## src/rtl/mic1_mem_pkg.sv

```systemverilog
// Shared types for the MIC-1 memory controller: FSM states, word-op
// encoding and byte-lane selectors.
package mic1_mem_pkg;

    typedef enum logic [1:0] {
        IDLE,
        WORD,
        FETCH
    } state_e;

    typedef enum logic [1:0] {
        NONE,
        READ,
        WRITE
    } word_op_e;

    localparam logic [1:0] LANE_0 = 2'd0;
    localparam logic [1:0] LANE_1 = 2'd1;
    localparam logic [1:0] LANE_2 = 2'd2;
    localparam logic [1:0] LANE_3 = 2'd3;

endpackage

```

## src/rtl/mic1_mem_if.sv

```systemverilog
// Handshaked backing-memory port; the controller is the master.
interface mic1_mem_if #(
    parameter int ADDR_W = 16
) ();

    logic              mem_req;
    logic              mem_we;
    logic [ADDR_W-1:0] mem_addr;
    logic [31:0]       mem_wdata;
    logic              mem_ack;
    logic [31:0]       mem_rdata;

    modport master (
        output mem_req, mem_we, mem_addr, mem_wdata,
        input  mem_ack, mem_rdata
    );

    modport slave (
        input  mem_req, mem_we, mem_addr, mem_wdata,
        output mem_ack, mem_rdata
    );

endinterface

```

## src/rtl/mic1_byte_lane.sv

```systemverilog
// Picks one little-endian byte out of a 32-bit word and zero-extends it.
module mic1_byte_lane
    import mic1_mem_pkg::*;
(
    input  logic [31:0] data_word,
    input  logic [1:0]  lane_sel,
    output logic [31:0] lane_data
);

    always_comb begin
        lane_data = '0;
        case (lane_sel)
            LANE_0:  lane_data[7:0] = data_word[7:0];
            LANE_1:  lane_data[7:0] = data_word[15:8];
            LANE_2:  lane_data[7:0] = data_word[23:16];
            LANE_3:  lane_data[7:0] = data_word[31:24];
            default: lane_data = '0;
        endcase
    end

endmodule

```

## src/rtl/mic1_mem_ctrl.sv

```systemverilog
// MIC-1 memory responder: serialises word read/write and byte fetch requests
// onto one backing port; the word access always goes before a paired fetch.
module mic1_mem_ctrl
    import mic1_mem_pkg::*;
#(
    parameter int ADDR_W = 16
) (
    input  logic        clock,
    input  logic        reset_n,
    input  logic        rd_req,
    input  logic        wr_req,
    input  logic        fetch_req,
    input  logic [31:0] MAR,
    input  logic [31:0] MDR,
    input  logic [31:0] PC,
    output logic [31:0] RAM_data,
    output logic [31:0] ROM_data,
    output logic        rd_valid,
    output logic        fetch_valid,
    output logic        busy,
    mic1_mem_if.master  mem
);

    state_e            state, state_n;
    word_op_e          word_op, word_op_n;
    logic              fetch_pend, fetch_pend_n;
    logic [ADDR_W-1:0] mar_q, mar_n;
    logic [31:0]       mdr_q, mdr_n;
    logic [ADDR_W+1:0] pc_q, pc_n;
    logic [31:0]       ram_n, rom_n;
    logic              rd_valid_n, fetch_valid_n;
    logic [31:0]       lane_data;

    logic unused_addr_bits;
    assign unused_addr_bits = ^{MAR[31:ADDR_W], PC[31:ADDR_W+2]};

    mic1_byte_lane u_byte_lane (
        .data_word (mem.mem_rdata),
        .lane_sel  (pc_q[1:0]),
        .lane_data (lane_data)
    );

    // busy comes straight from the state register, so requests never reach it combinationally
    assign busy = (state != IDLE);

    always_ff @(posedge clock or negedge reset_n) begin
        if (!reset_n) begin
            state       <= IDLE;
            word_op     <= NONE;
            fetch_pend  <= 1'b0;
            mar_q       <= '0;
            mdr_q       <= '0;
            pc_q        <= '0;
            RAM_data    <= '0;
            ROM_data    <= '0;
            rd_valid    <= 1'b0;
            fetch_valid <= 1'b0;
        end else begin
            state       <= state_n;
            word_op     <= word_op_n;
            fetch_pend  <= fetch_pend_n;
            mar_q       <= mar_n;
            mdr_q       <= mdr_n;
            pc_q        <= pc_n;
            RAM_data    <= ram_n;
            ROM_data    <= rom_n;
            rd_valid    <= rd_valid_n;
            fetch_valid <= fetch_valid_n;
        end
    end

    always_comb begin
        state_n       = state;
        word_op_n     = word_op;
        fetch_pend_n  = fetch_pend;
        mar_n         = mar_q;
        mdr_n         = mdr_q;
        pc_n          = pc_q;
        ram_n         = RAM_data;
        rom_n         = ROM_data;
        rd_valid_n    = 1'b0;
        fetch_valid_n = 1'b0;
        mem.mem_req   = 1'b0;
        mem.mem_we    = 1'b0;
        mem.mem_addr  = mar_q;
        mem.mem_wdata = mdr_q;

        case (state)
            IDLE: begin
                mar_n        = MAR[ADDR_W-1:0];
                mdr_n        = MDR;
                pc_n         = PC[ADDR_W+1:0];
                fetch_pend_n = fetch_req;
                // a simultaneous read and write collapses to the write
                if (wr_req) begin
                    word_op_n = WRITE;
                end else if (rd_req) begin
                    word_op_n = READ;
                end else begin
                    word_op_n = NONE;
                end
                if (wr_req || rd_req) begin
                    state_n = WORD;
                end else if (fetch_req) begin
                    state_n = FETCH;
                end
            end
            WORD: begin
                mem.mem_req = 1'b1;
                mem.mem_we  = (word_op == WRITE);
                if (mem.mem_ack) begin
                    if (word_op == READ) begin
                        ram_n      = mem.mem_rdata;
                        rd_valid_n = 1'b1;
                    end
                    word_op_n = NONE;
                    state_n   = fetch_pend ? FETCH : IDLE;
                end
            end
            FETCH: begin
                mem.mem_req  = 1'b1;
                mem.mem_addr = pc_q[ADDR_W+1:2];
                if (mem.mem_ack) begin
                    rom_n         = lane_data;
                    fetch_valid_n = 1'b1;
                    fetch_pend_n  = 1'b0;
                    state_n       = IDLE;
                end
            end
            default: state_n = IDLE;
        endcase
    end

endmodule

```

## src/flat_wrapper.sv

```systemverilog
// flat-port wrapper written by rule: the top's interface ports become plain ports
module mic1_mem_ctrl_flat import mic1_mem_pkg::*;
#(
    parameter int ADDR_W = 16
)
  (clock, reset_n, rd_req, wr_req, fetch_req, MAR, MDR, PC, RAM_data, ROM_data, rd_valid, fetch_valid, busy, mem_mem_req, mem_mem_we, mem_mem_addr, mem_mem_wdata, mem_mem_ack, mem_mem_rdata);
  mic1_mem_if #(.ADDR_W(ADDR_W)) mem_i ();
  input  logic clock;
  input  logic reset_n;
  input  logic rd_req;
  input  logic wr_req;
  input  logic fetch_req;
  input  logic [31:0] MAR;
  input  logic [31:0] MDR;
  input  logic [31:0] PC;
  output logic [31:0] RAM_data;
  output logic [31:0] ROM_data;
  output logic rd_valid;
  output logic fetch_valid;
  output logic busy;
  output wire logic [$bits(mem_i.mem_req)-1:0] mem_mem_req;
  output wire logic [$bits(mem_i.mem_we)-1:0] mem_mem_we;
  output wire logic [$bits(mem_i.mem_addr)-1:0] mem_mem_addr;
  output wire logic [$bits(mem_i.mem_wdata)-1:0] mem_mem_wdata;
  input wire logic [$bits(mem_i.mem_ack)-1:0] mem_mem_ack;
  input wire logic [$bits(mem_i.mem_rdata)-1:0] mem_mem_rdata;
  assign mem_mem_req = mem_i.mem_req;
  assign mem_mem_we = mem_i.mem_we;
  assign mem_mem_addr = mem_i.mem_addr;
  assign mem_mem_wdata = mem_i.mem_wdata;
  assign mem_i.mem_ack = mem_mem_ack;
  assign mem_i.mem_rdata = mem_mem_rdata;
  mic1_mem_ctrl #(.ADDR_W(ADDR_W)) u_core (.clock(clock), .reset_n(reset_n), .rd_req(rd_req), .wr_req(wr_req), .fetch_req(fetch_req), .MAR(MAR), .MDR(MDR), .PC(PC), .RAM_data(RAM_data), .ROM_data(ROM_data), .rd_valid(rd_valid), .fetch_valid(fetch_valid), .busy(busy), .mem(mem_i));
endmodule
```

## config.mk

```make
export PLATFORM = ihp-sg13g2
export DESIGN_NAME = mic1_mem_ctrl_flat
export DESIGN_NICKNAME = d
export VERILOG_FILES = /design/src/rtl/mic1_mem_pkg.sv /design/src/rtl/mic1_mem_if.sv /design/src/rtl/mic1_byte_lane.sv /design/src/rtl/mic1_mem_ctrl.sv /design/src/flat_wrapper.sv
export SDC_FILE = /design/constraint.sdc
export NUM_CORES = 1
export LEC_CHECK = 0
export ABC_AREA = 0
export BUFFER_PORTS_ARGS = -buffer_cell sg13g2_buf_2
export CAP_MARGIN = 25
export CORE_MARGIN = 18
export CORE_UTILIZATION = 35
export DETAILED_ROUTE_END_ITERATION = 10
export GPL_TIMING_DRIVEN = 0
export SETUP_SLACK_MARGIN = 0.4
export SLEW_MARGIN = 20
export SYNTH_ARGS = -nofsm -noshare
export SYNTH_HDL_FRONTEND = slang
export SYNTH_SLANG_ARGS = --single-unit
```

## constraint.sdc

```tcl
create_clock -name clock -period 1.3 [get_ports clock]
set_input_delay 0.26 -clock clock [delete_from_list [all_inputs] [get_ports clock]]
set_output_delay 0.26 -clock clock [all_outputs]
set_load 0.01 [all_outputs]
```

# After elaboration in Yosys (flattened, before gate mapping)
# Index checks and enable logic that the tools add are counted.
# Widths: inputs -> output; s select.
# word_totals
inputBits,134
wordCells,52
ff_bits,113
out_inout_bits,117
# classes
reduce_logical,12
n_eq_ne,10
muxes,20
# op_table
cell,count
$pmux 8 s4,1
$mux 16,1
$mux 2,6
$mux 1,9
$eq 2x2->1 const B,4
$eq 2x1->1 const B,3
$pmux 2 s3,1
$reduce_and 2->1,3
$reduce_and 3->1,2
$reduce_bool 2->1,3
$logic_not 2->1,2
$ne 2x2->1 const B,2
$pmux 2 s2,1
$ne 3x2->1 const B,1
$pmux 1 s2,1
$reduce_or 2->1,1
$logic_or 1x1->1,1

# Depth between registers and ports, before layout
# Gate-level depths: netlist (run 1).
# depth
ltp_word,4
ltp_mapped,6
ltp_nobuf,3

# Modules after synthesis
# From an unflattened synthesis (run 1), not the netlist that was laid out.
# hier_totals
hier_cells,368
area_unflattened_um2,10403.8
# by_module_without_submodules
module,cells_per_inst,seq_area_each_um2,n_inst,area_per_inst_um2
mic1_mem_ctrl,333,6711.5,1,9863.1
mic1_byte_lane,35,0.0,1,540.7

# Worst setup path after synthesis (run 1)
# OpenSTA, ideal clock, no wires.
# synth_timing
kind,reg2out
startpoint,register u_core.state[0]
endpoint,output port mem_mem_addr[0]
path_slack_ns,0.287
path_buffers,3
arrival_time_ns,0.753
path_stages_with_launch,6
required_ns,1.040
path_cell_list,dfrbpq_1 -> buf_8 -> nand2b_1 -> buf_2 -> buf_4 -> mux2_1
# synth_via
elab_chain_cells,2
# synth_lines
element,line,text
from (decl),mic1_mem_ctrl.sv:24,"state_e state, state_n;"
from (signal assigned),mic1_mem_ctrl.sv:59,state <= state_n;
$eq 2x2->1,mic1_mem_ctrl.sv:88,case (state)
$mux 16,mic1_mem_ctrl.sv:88,
to (decl),flat_wrapper.sv:23,output wire logic [$bits(mem_i.mem_addr)-1:0] mem_mem_addr;
# Every way passes these cells.

# Final worst setup path (run 1)
# layout_timing
startpoint,register u_core.state[0]
endpoint,output port mem_mem_addr[1]
# The elaborated chain is that of the path after synthesis.

==> flow_summary.toml, run 1 <==
[status]
status = "finished with violations"
violations = "max-fanout violations, negative setup slack"

[synthesis]
synth_xor_area_frac = 0
ys_types = 21
synth.ff_latch_count = 113
synth_mux_area_frac = 0.285
synth_compound_area_frac = 0.00881
synth_comb_area_leader = "multiplexers"
syn_avg_cell_area_um2 = 28.1
synth-seq-area-share = 0.625
netlist_instances = 315
yosys.area_share.simple = 0.0164
syn_area_mm2 = 0.00886
yosysWarnings = 1

[finish]
n_antenna_cell = 0
drive_gt1_frac = 0.483
syn_to_final_growth_pct = 61.2
finish.utilization = 0.581
fin_nets = 811
fin_cells = 690
fin_area_mm2 = 0.0143

[worst_hold_path]
min_path_type = "in -> reg"
holdPathStages = 3

[placed_design]
place.port_buffers = 196
dpl_cell_area_mm2 = 0.0111
pre_cts_ws_ps = -456
dp_cells = 570
place_congestion = 0.569
dp_hpwl_um = 17000

[job]
maxCapViolations = 0

[sta]
tns_ps = -9630
period_share = 1.17
skew_ps = 7.65
hold_viol_final = 0
relSlewSlack = 0.900
rsz0062_at_grt = "true"
fin_ws_ps = -224
finalSetupViolCount = 78
tightest_slew_ps = 252
period_needed_ps = 1520
drv_slew = 0
holdWs_ps = 78.6
clock.fmax_mhz = 656
drv_fanout = 1

[critical_path]
start_kind = "register"
rr_worst_depth = 15
worst-path-max-fanout = 3
path_class = "reg -> out"
crit_arrival_ps = 1260
required_ps = 1040
end_kind = "output port"

[routing]
vias = 3637
drc = 0
dr.pass1.iters = 4
drt_iter0_drc = 144
ant_nets = 0
postRouteWirelength_um = 22800
vias_per_cell = 5.27
wl_per_cell_um = 33.0

[clocking]
clkTransAtPathRegs_ps = 20
ctsLongestPathBuffers = 3
worstSkewPairLatency_ps = 370
cts_root_buffer = "buf_8"
cts-buffers-inserted = 49
htreeDepth = 5
cts_num_sinks = 113
cts_tree = "built"

[floorplanning]
num_io_pins = 251
core_mm2 = 0.0245
die_w_um = 195
fp.dieH_um = 195
start_util = 0.361
dieArea_mm2 = 0.0381
n_tap_cell = 0
row_count = 41

[grt]
grt_max_degree = 17
antenna_found_initial = 0
grt_overflow = 0
grt_pass1_wl_um = 33200
grt_pass1_vias = 4193
gr-usage-all-layers = 0.0790

[power]
cellPowerDensity_mw_per_mm2 = 1380
peakVddDrop_v = 0.0130
p_total_mw = 19.7
p_leak_nw = 809
placed cells by master, fill, tap and decap left out, drive strengths merged:
| cell type | instances |
|---|---|
| o21ai | 7 |
| nand2b | 2 |
| and2 | 1 |
| nor2 | 2 |
| and3 | 1 |
| nor3 | 3 |
| dfrbpq | 113 |
| nand2 | 3 |
| buf | 379 |
| inv | 20 |
| mux2 | 122 |
| mux4 | 8 |
| a221oi | 1 |
| tielo | 24 |
| nor2b | 4 |
registers in the layout, summed over array words and instances, names as in the netlist:
register	count
u_core.RAM_data	32
u_core.ROM_data	8
u_core.pc_q	18
u_core.fetch_valid	1
u_core.word_op	2
u_core.rd_valid	1
u_core.mar_q	16
u_core.mem.mem_wdata	32
u_core.fetch_pend	1
u_core.state	2
power by group:
group	switching, mW	internal, mW	total (mW)
Clock	1.43	3.67	5.10
Combinational	2.27	4.51	6.78
Sequential	0.605	7.17	7.78
Total	4.31	15.4	19.7
worst paths after layout:
kind | from | endpoint | slack, ps
setup reg to reg | u_core.state[0] | u_core.mar_q[1] | -180
min in group asynchronous | reset_n | u_core.pc_q[15] | 240
hold / removal | fetch_req | u_core.fetch_pend | 80
setup / recovery | u_core.state[0] | mem_mem_addr[1] | -220
hold reg to reg | u_core.fetch_pend | u_core.fetch_pend | 300
max in group asynchronous | reset_n | u_core.mem.mem_wdata[16] | 440
kinds of logic (layout without fill, tap and decap cells):
kind of cell,Yosys count,count (layout)
mux,130,130
flops,113,113
other cells,1,24
buf+inv,47,399
simple gates,16,16
compound gates,8,8
cell type report:
class	instances	area [um2]
fill	1189	10300
sequential	113	5580
timing repair buffer	288	3400
multi-input combinational	154	2780
clock buffer	49	1500
buffer	42	720
tie	24	174
clock inverter	15	81.6
inverter	5	32.7
metal layers:
| metal | wire (um) | vias up | share of wire | global-route usage |
|---|---|---|---|---|
| Metal2 | 11900 | 1683 | 0.52 | 0.184 |
| Metal4 | 168 | 0 | 0.0074 | 0.000116 |
| Metal1 | - | 1918 | - | - |
| Metal5 | 0 | - | 0 | 0 |
| Metal3 | 10700 | 36 | 0.47 | 0.137 |
cell usage after synthesis, drive strengths merged:
| cell | number | share of area |
|---|---|---|
| nor2b | 4 | 0.0041 |
| nor2 | 2 | 0.0020 |
| and2 | 1 | 0.0012 |
| nand2 | 3 | 0.0025 |
| tielo | 1 | 0.00082 |
| nor3 | 3 | 0.0031 |
| inv | 5 | 0.0031 |
| nand2b | 2 | 0.0020 |
| a221oi | 1 | 0.0016 |
| mux2 | 122 | 0.25 |
| mux4 | 8 | 0.034 |
| o21ai | 7 | 0.0072 |
| dfrbpq | 113 | 0.63 |
| buf | 42 | 0.061 |
| and3 | 1 | 0.0014 |
worst max-delay path, stage by stage (launching register included):
cell	delay, ps
dfrbpq_1	180
buf_8	80
buf_16	70
nand2b_2	110
buf_8	90
buf_16	70
buf_1	70
mux2_1	140
buf_2	90
what timing repair did:
action	4_1_cts	5_1_grt
endpoints found under the hold margin	0	0
resized for setup	103	42
hold buffers	0	0
pin swaps	3	2
setup endpoints to repair	211	230
setup buffers	51	5
No activity file was read; power rests on OpenSTA's default activity.
==> run 2, diff against run 1 <==
==> constraint.sdc (replaced) <==
create_clock -name clock -period 1.5 [get_ports clock]
set_input_delay 0.3 -clock clock [delete_from_list [all_inputs] [get_ports clock]]
set_output_delay 0.3 -clock clock [all_outputs]
set_load 0.01 [all_outputs]
==> flow_summary.toml, run 2 (same netlist as run 1, synthesis figures left out) <==
[sta]
tightest_slew_ps = 458
skew_ps = 3.89
drv_fanout = 1
finalSetupViolCount = 16
relSlewSlack = 0.817
clock.fmax_mhz = 640
period_share = 1.04
rsz0062_at_grt = "true"
drv_slew = 0
period_needed_ps = 1560
hold_viol_final = 0
fin_ws_ps = -61.8

[power]
p_leak_nw = 831
power_frac_seq = 0.408
p_clk_frac = 0.271
peakVddDrop_v = 0.00925
cellPowerDensity_mw_per_mm2 = 1190
combPwrFrac = 0.322
power_switching_mw = 3.53
switching_share = 0.217
power.internal_mw = 12.7

[clocking]
cts_num_sinks = 113
cts-buffers-inserted = 49
clkTransAtPathRegs_ps = 20
ctsLongestPathBuffers = 3
cts_tree = "built"
htreeDepth = 5
cts_root_buffer = "buf_8"
worstSkewPairLatency_ps = 370

[routing]
postRouteWirelength_um = 21400
wl_metal4_um = 68
vias_per_cell = 5.28
drt_iter0_drc = 116
drc = 0
top_layer_used = "Metal4"
vias = 3467
wl_per_cell_um = 32.6
ant_nets = 0
drt-metal2-wl_um = 11300
dr_wl_metal3_um = 10100
dr.pass1.iters = 4

[finish]
fin_nets = 778
fin_cells = 657
mostFrequentLayoutCells = "buf_2 (199), mux2_1 (119), dfrbpq_1 (111)"
syn_to_final_growth_pct = 53.9
layout_commonest_cell = "buf_2"
drive_gt1_frac = 0.460
nFillCells = 1248
n_antenna_cell = 0
finish.utilization = 0.555

[floorplanning]
dieArea_mm2 = 0.0381
n_tap_cell = 0
num_io_pins = 251
start_util = 0.361
row_count = 41
core_mm2 = 0.0245
fp.dieH_um = 195
die_w_um = 195

[job]
maxCapViolations = 0

[grt]
gr-usage-all-layers = 0.0742
antenna_found_initial = 0
grt_overflow = 0
grt_pass1_vias = 3978
grt_pass1_wl_um = 31200
grt_max_degree = 17

[placed_design]
place_congestion = 0.601
place.port_buffers = 196
dp_cells = 569
dp_hpwl_um = 16600
pre_cts_ws_ps = -153

[critical_path]
end_kind = "output port"
path_class = "reg -> out"
worst-path-max-fanout = 8
start_kind = "register"
crit_arrival_ps = 1260
required_ps = 1200

[status]
violations = "max-fanout violations, negative setup slack"
status = "finished with violations"

[worst_hold_path]
min_path_type = "in -> reg"
run 2: stage by stage:
| step | cell area (um2) | hold WS (ps) | power, mW | TNS, ps |
|---|---|---|---|---|
| 3_3_place_gp | 10800 | 289 | 10.7 | -44210 |
| 3_5_place_dp | 11100 | 296 | 10.9 | -2910 |
| 2_1_floorplan | 9020 | 271 | 9.09 | 0 |
| 5_1_grt | 13600 | 89.9 | 16.9 | -1850 |
| 6_report | 13600 | 121 | 16.3 | -713 |
| 4_1_cts | 13300 | 101 | 16.0 | -1240 |
run 2: path summary, 6_finish.rpt:
| check | start | end | slack (ps) | cells after the start |
|---|---|---|---|---|
| max | u_core.state[0] | mem_mem_addr[1] | -60 | 8 |
| min | rd_req | u_core.word_op[0] | 120 | 3 |
| max reg2reg | u_core.state[0] | u_core.RAM_data[2] | 60 | 14 |
| min reg2reg | u_core.mem.mem_wdata[23] | u_core.mem.mem_wdata[23] | 310 | 1 |
| max in group asynchronous | reset_n | u_core.RAM_data[26] | 640 | 4 |
| min in group asynchronous | reset_n | u_core.pc_q[4] | 340 | 2 |
run 2: area by class of cell:
cell class              instances  area [um2]  area share
inverters                       5        32.7     0.00240
clock buffers                  49        1500       0.110
repair buffers                255        2880       0.211
tie cells                      24         174      0.0128
multi-input cells             154        2770       0.203
flip-flops and latches        113        5540       0.406
clock inverters                15        81.6     0.00599
plain buffers                  42         655      0.0480
run 2: layer usage:
layer,up-vias,GRT usage
Metal3,17,0.128
Metal5,-,0
Metal1,1852,-
Metal2,1598,0.174
Metal4,0,0
run 2: repair_timing:
item	CTS	global route
endpoints found under the setup margin	117	122
hold endpoints to repair	0	0
pin swaps	1	2
hold buffers	0	0
setup buffers	15	9
gates resized for setup	74	28
gates cloned	0	0
run 2: power by group through the flow:
stage | logic (mW) | clock network [mW] | registers (mW)
floorplan | 2.36 | 0 | 6.73
global placement | 4.06 | 0 | 6.63
detailed placement | 4.24 | 0 | 6.64
CTS | 4.93 | 4.44 | 6.64
global route | 5.55 | 4.61 | 6.75
finish | 5.23 | 4.40 | 6.63
run 2: critical path, cell delays in order (launching register included):
cell      delay [ps]
dfrbpq_2         180
buf_8             80
buf_16            70
nand2b_1         100
buf_8            100
buf_16            70
buf_16            80
mux2_1           130
buf_2             90
==> run 3, diff against run 2 <==
--- a/config.mk
+++ b/config.mk
@@ -8,10 +8,14 @@
 export ABC_AREA = 0
 export BUFFER_PORTS_ARGS = -buffer_cell sg13g2_buf_2
 export CAP_MARGIN = 25
+export CELL_PAD_IN_SITES_DETAIL_PLACEMENT = 0
+export CELL_PAD_IN_SITES_GLOBAL_PLACEMENT = 2
 export CORE_MARGIN = 18
-export CORE_UTILIZATION = 35
+export CORE_UTILIZATION = 33
+export CTS_CLUSTER_SIZE = 8
 export DETAILED_ROUTE_END_ITERATION = 10
 export GPL_TIMING_DRIVEN = 0
+export PLACE_DENSITY_LB_ADDON = 0.1
 export SETUP_SLACK_MARGIN = 0.4
 export SLEW_MARGIN = 20
 export SYNTH_ARGS = -nofsm -noshare
==> flow_summary.toml, run 3 (same netlist as run 1, synthesis figures left out) <==
[floorplanning]
num_io_pins = 251
row_count = 43
die_w_um = 200
core_mm2 = 0.0265
dieArea_mm2 = 0.0399
start_util = 0.334
fp.dieH_um = 200
n_tap_cell = 0

[finish]
mostFrequentLayoutCells = "buf_2 (202), mux2_1 (119), dfrbpq_1 (111)"
drive_gt1_frac = 0.457
fin_nets = 775
layout_commonest_cell = "buf_2"
fin_area_mm2 = 0.0135
n_antenna_cell = 0
nFillCells = 1426
ff_latch_area_mm2 = 0.00554
syn_to_final_growth_pct = 52.5
multi_input_area_mm2 = 0.00277
fin_cells = 654

[critical_path]
crit_arrival_ps = 1250
r2r-start = "u_core.state[0]"
max_stage_delay_ps = 180
required_ps = 1200
worst-path-max-fanout = 2
path_class = "reg -> out"
worstPathCellList = "buf_8, buf_16, nand2b_1, buf_8, buf_16, buf_1, mux2_1, buf_2"
critPathLaunch = "u_core.state[0]"
start_kind = "register"
end_kind = "output port"
slowest_stage = "dfrbpq_2"

[sta]
fin_ws_ps = -53.9
relSlewSlack = 0.869
skew_ps = 4.14
tightest_slew_ps = 328
finalSetupViolCount = 16
drv_fanout = 1
period_needed_ps = 1550
hold_viol_final = 0
rsz0062_at_grt = "true"
period_share = 1.04
clock.fmax_mhz = 644
drv_slew = 0

[status]
violations = "max-fanout violations, negative setup slack"
status = "finished with violations"

[clocking]
htreeDepth = 5
worstSkewPairLatency_ps = 370
ctsLongestPathBuffers = 3
clkTransAtPathRegs_ps = 30
cts_num_sinks = 113
cts_root_buffer = "buf_8"
cts_tree = "built"
cts_hold_buf = 0
cts-buffers-inserted = 49

[power]
power.internal_mw = 12.7
peakVddDrop_v = 0.0117
cellPowerDensity_mw_per_mm2 = 1200
p_clk_frac = 0.271
switching_share = 0.218
power_switching_mw = 3.54
combPwrFrac = 0.322
p_total_mw = 16.3
p_leak_nw = 952
power_frac_seq = 0.407

[worst_hold_path]
hold_start = "rd_req"
min_path_type = "in -> reg"

[routing]
drc = 0
vias_per_cell = 5.23
drt_iter0_drc = 89
dr.pass1.iters = 4
drt-metal2-wl_um = 11600
vias = 3421
wl_per_cell_um = 33.9
dr_wl_metal3_um = 10500
ant_nets = 0
postRouteWirelength_um = 22100
wl_metal4_um = 30

[grt]
gr-usage-all-layers = 0.0737
grt_max_degree = 17
grt_overflow = 0
grt_pass1_wl_um = 31800
antenna_found_initial = 0
grt_pass1_vias = 4014

[placed_design]
dp_cells = 570
dp_hpwl_um = 17200
dpl_cell_area_mm2 = 0.0111
place.port_buffers = 196
place_congestion = 0.544

[job]
maxCapViolations = 0
## run 3: power groups by stage
stage / registers (mW) / clock network (mW) / logic, mW
after floorplan: 6.73 / 0 / 2.36
after detailed placement: 6.64 / 0 / 4.26
after CTS: 6.64 / 4.47 / 5.28
final: 6.62 / 4.41 / 5.24
after global routing: 6.75 / 4.63 / 5.60
after global placement: 6.62 / 0 / 4.12
## run 3: critical path, delay by kind of cell, from the launching register on
kind,cells,cell delay (ps)
simple gates,1,100
flops,1,180
buf+inv,6,480
mux,1,140
## run 3: layer usage
layer / share of wire / global-route usage
Metal2: 0.52 / 0.173
Metal3: 0.47 / 0.127
Metal4: 0.0014 / 0
Metal5: 0 / 0
## run 3: area by class of cell
class,instances,share of cell area
flip-flops and latches,113,0.410
multi-input cells,154,0.205
inverters,5,0.00242
clock buffers,49,0.111
clock inverters,15,0.00604
repair buffers,252,0.200
tie cells,24,0.0129
plain buffers,42,0.0527
## run 3: per-stage QoR
stage / hold WS, ps / util / setup WS, ps / TNS, ps
after floorplan: 271 / - / 447 / 0
after global placement: 285 / 0.407 / -503 / -53440
after detailed placement: 290 / 0.417 / -241 / -6290
after CTS: 92.8 / 0.507 / -86.7 / -1070
after global routing: 89.6 / 0.509 / -124 / -1790
final: 120 / 0.509 / -53.9 / -499
## run 3: repair_timing
item / in CTS / in global routing
pin swaps: 1 / 1
setup buffers: 18 / 2
endpoints found under the setup margin: 129 / 135
gates cloned: 0 / 0
gates resized for setup: 82 / 5
## run 3: path summary, 6_finish.rpt
check                                       to  slack, ps  depth (start not counted)
setup / recovery              mem_mem_addr[12]        -50                          8
hold / removal               u_core.word_op[0]        120                          3
min in group asynchronous    u_core.word_op[1]        420                          3
setup reg to reg            u_core.RAM_data[9]        210                         10
max in group asynchronous  u_core.RAM_data[29]        520                          5
hold reg to reg              u_core.fetch_pend        290                          2
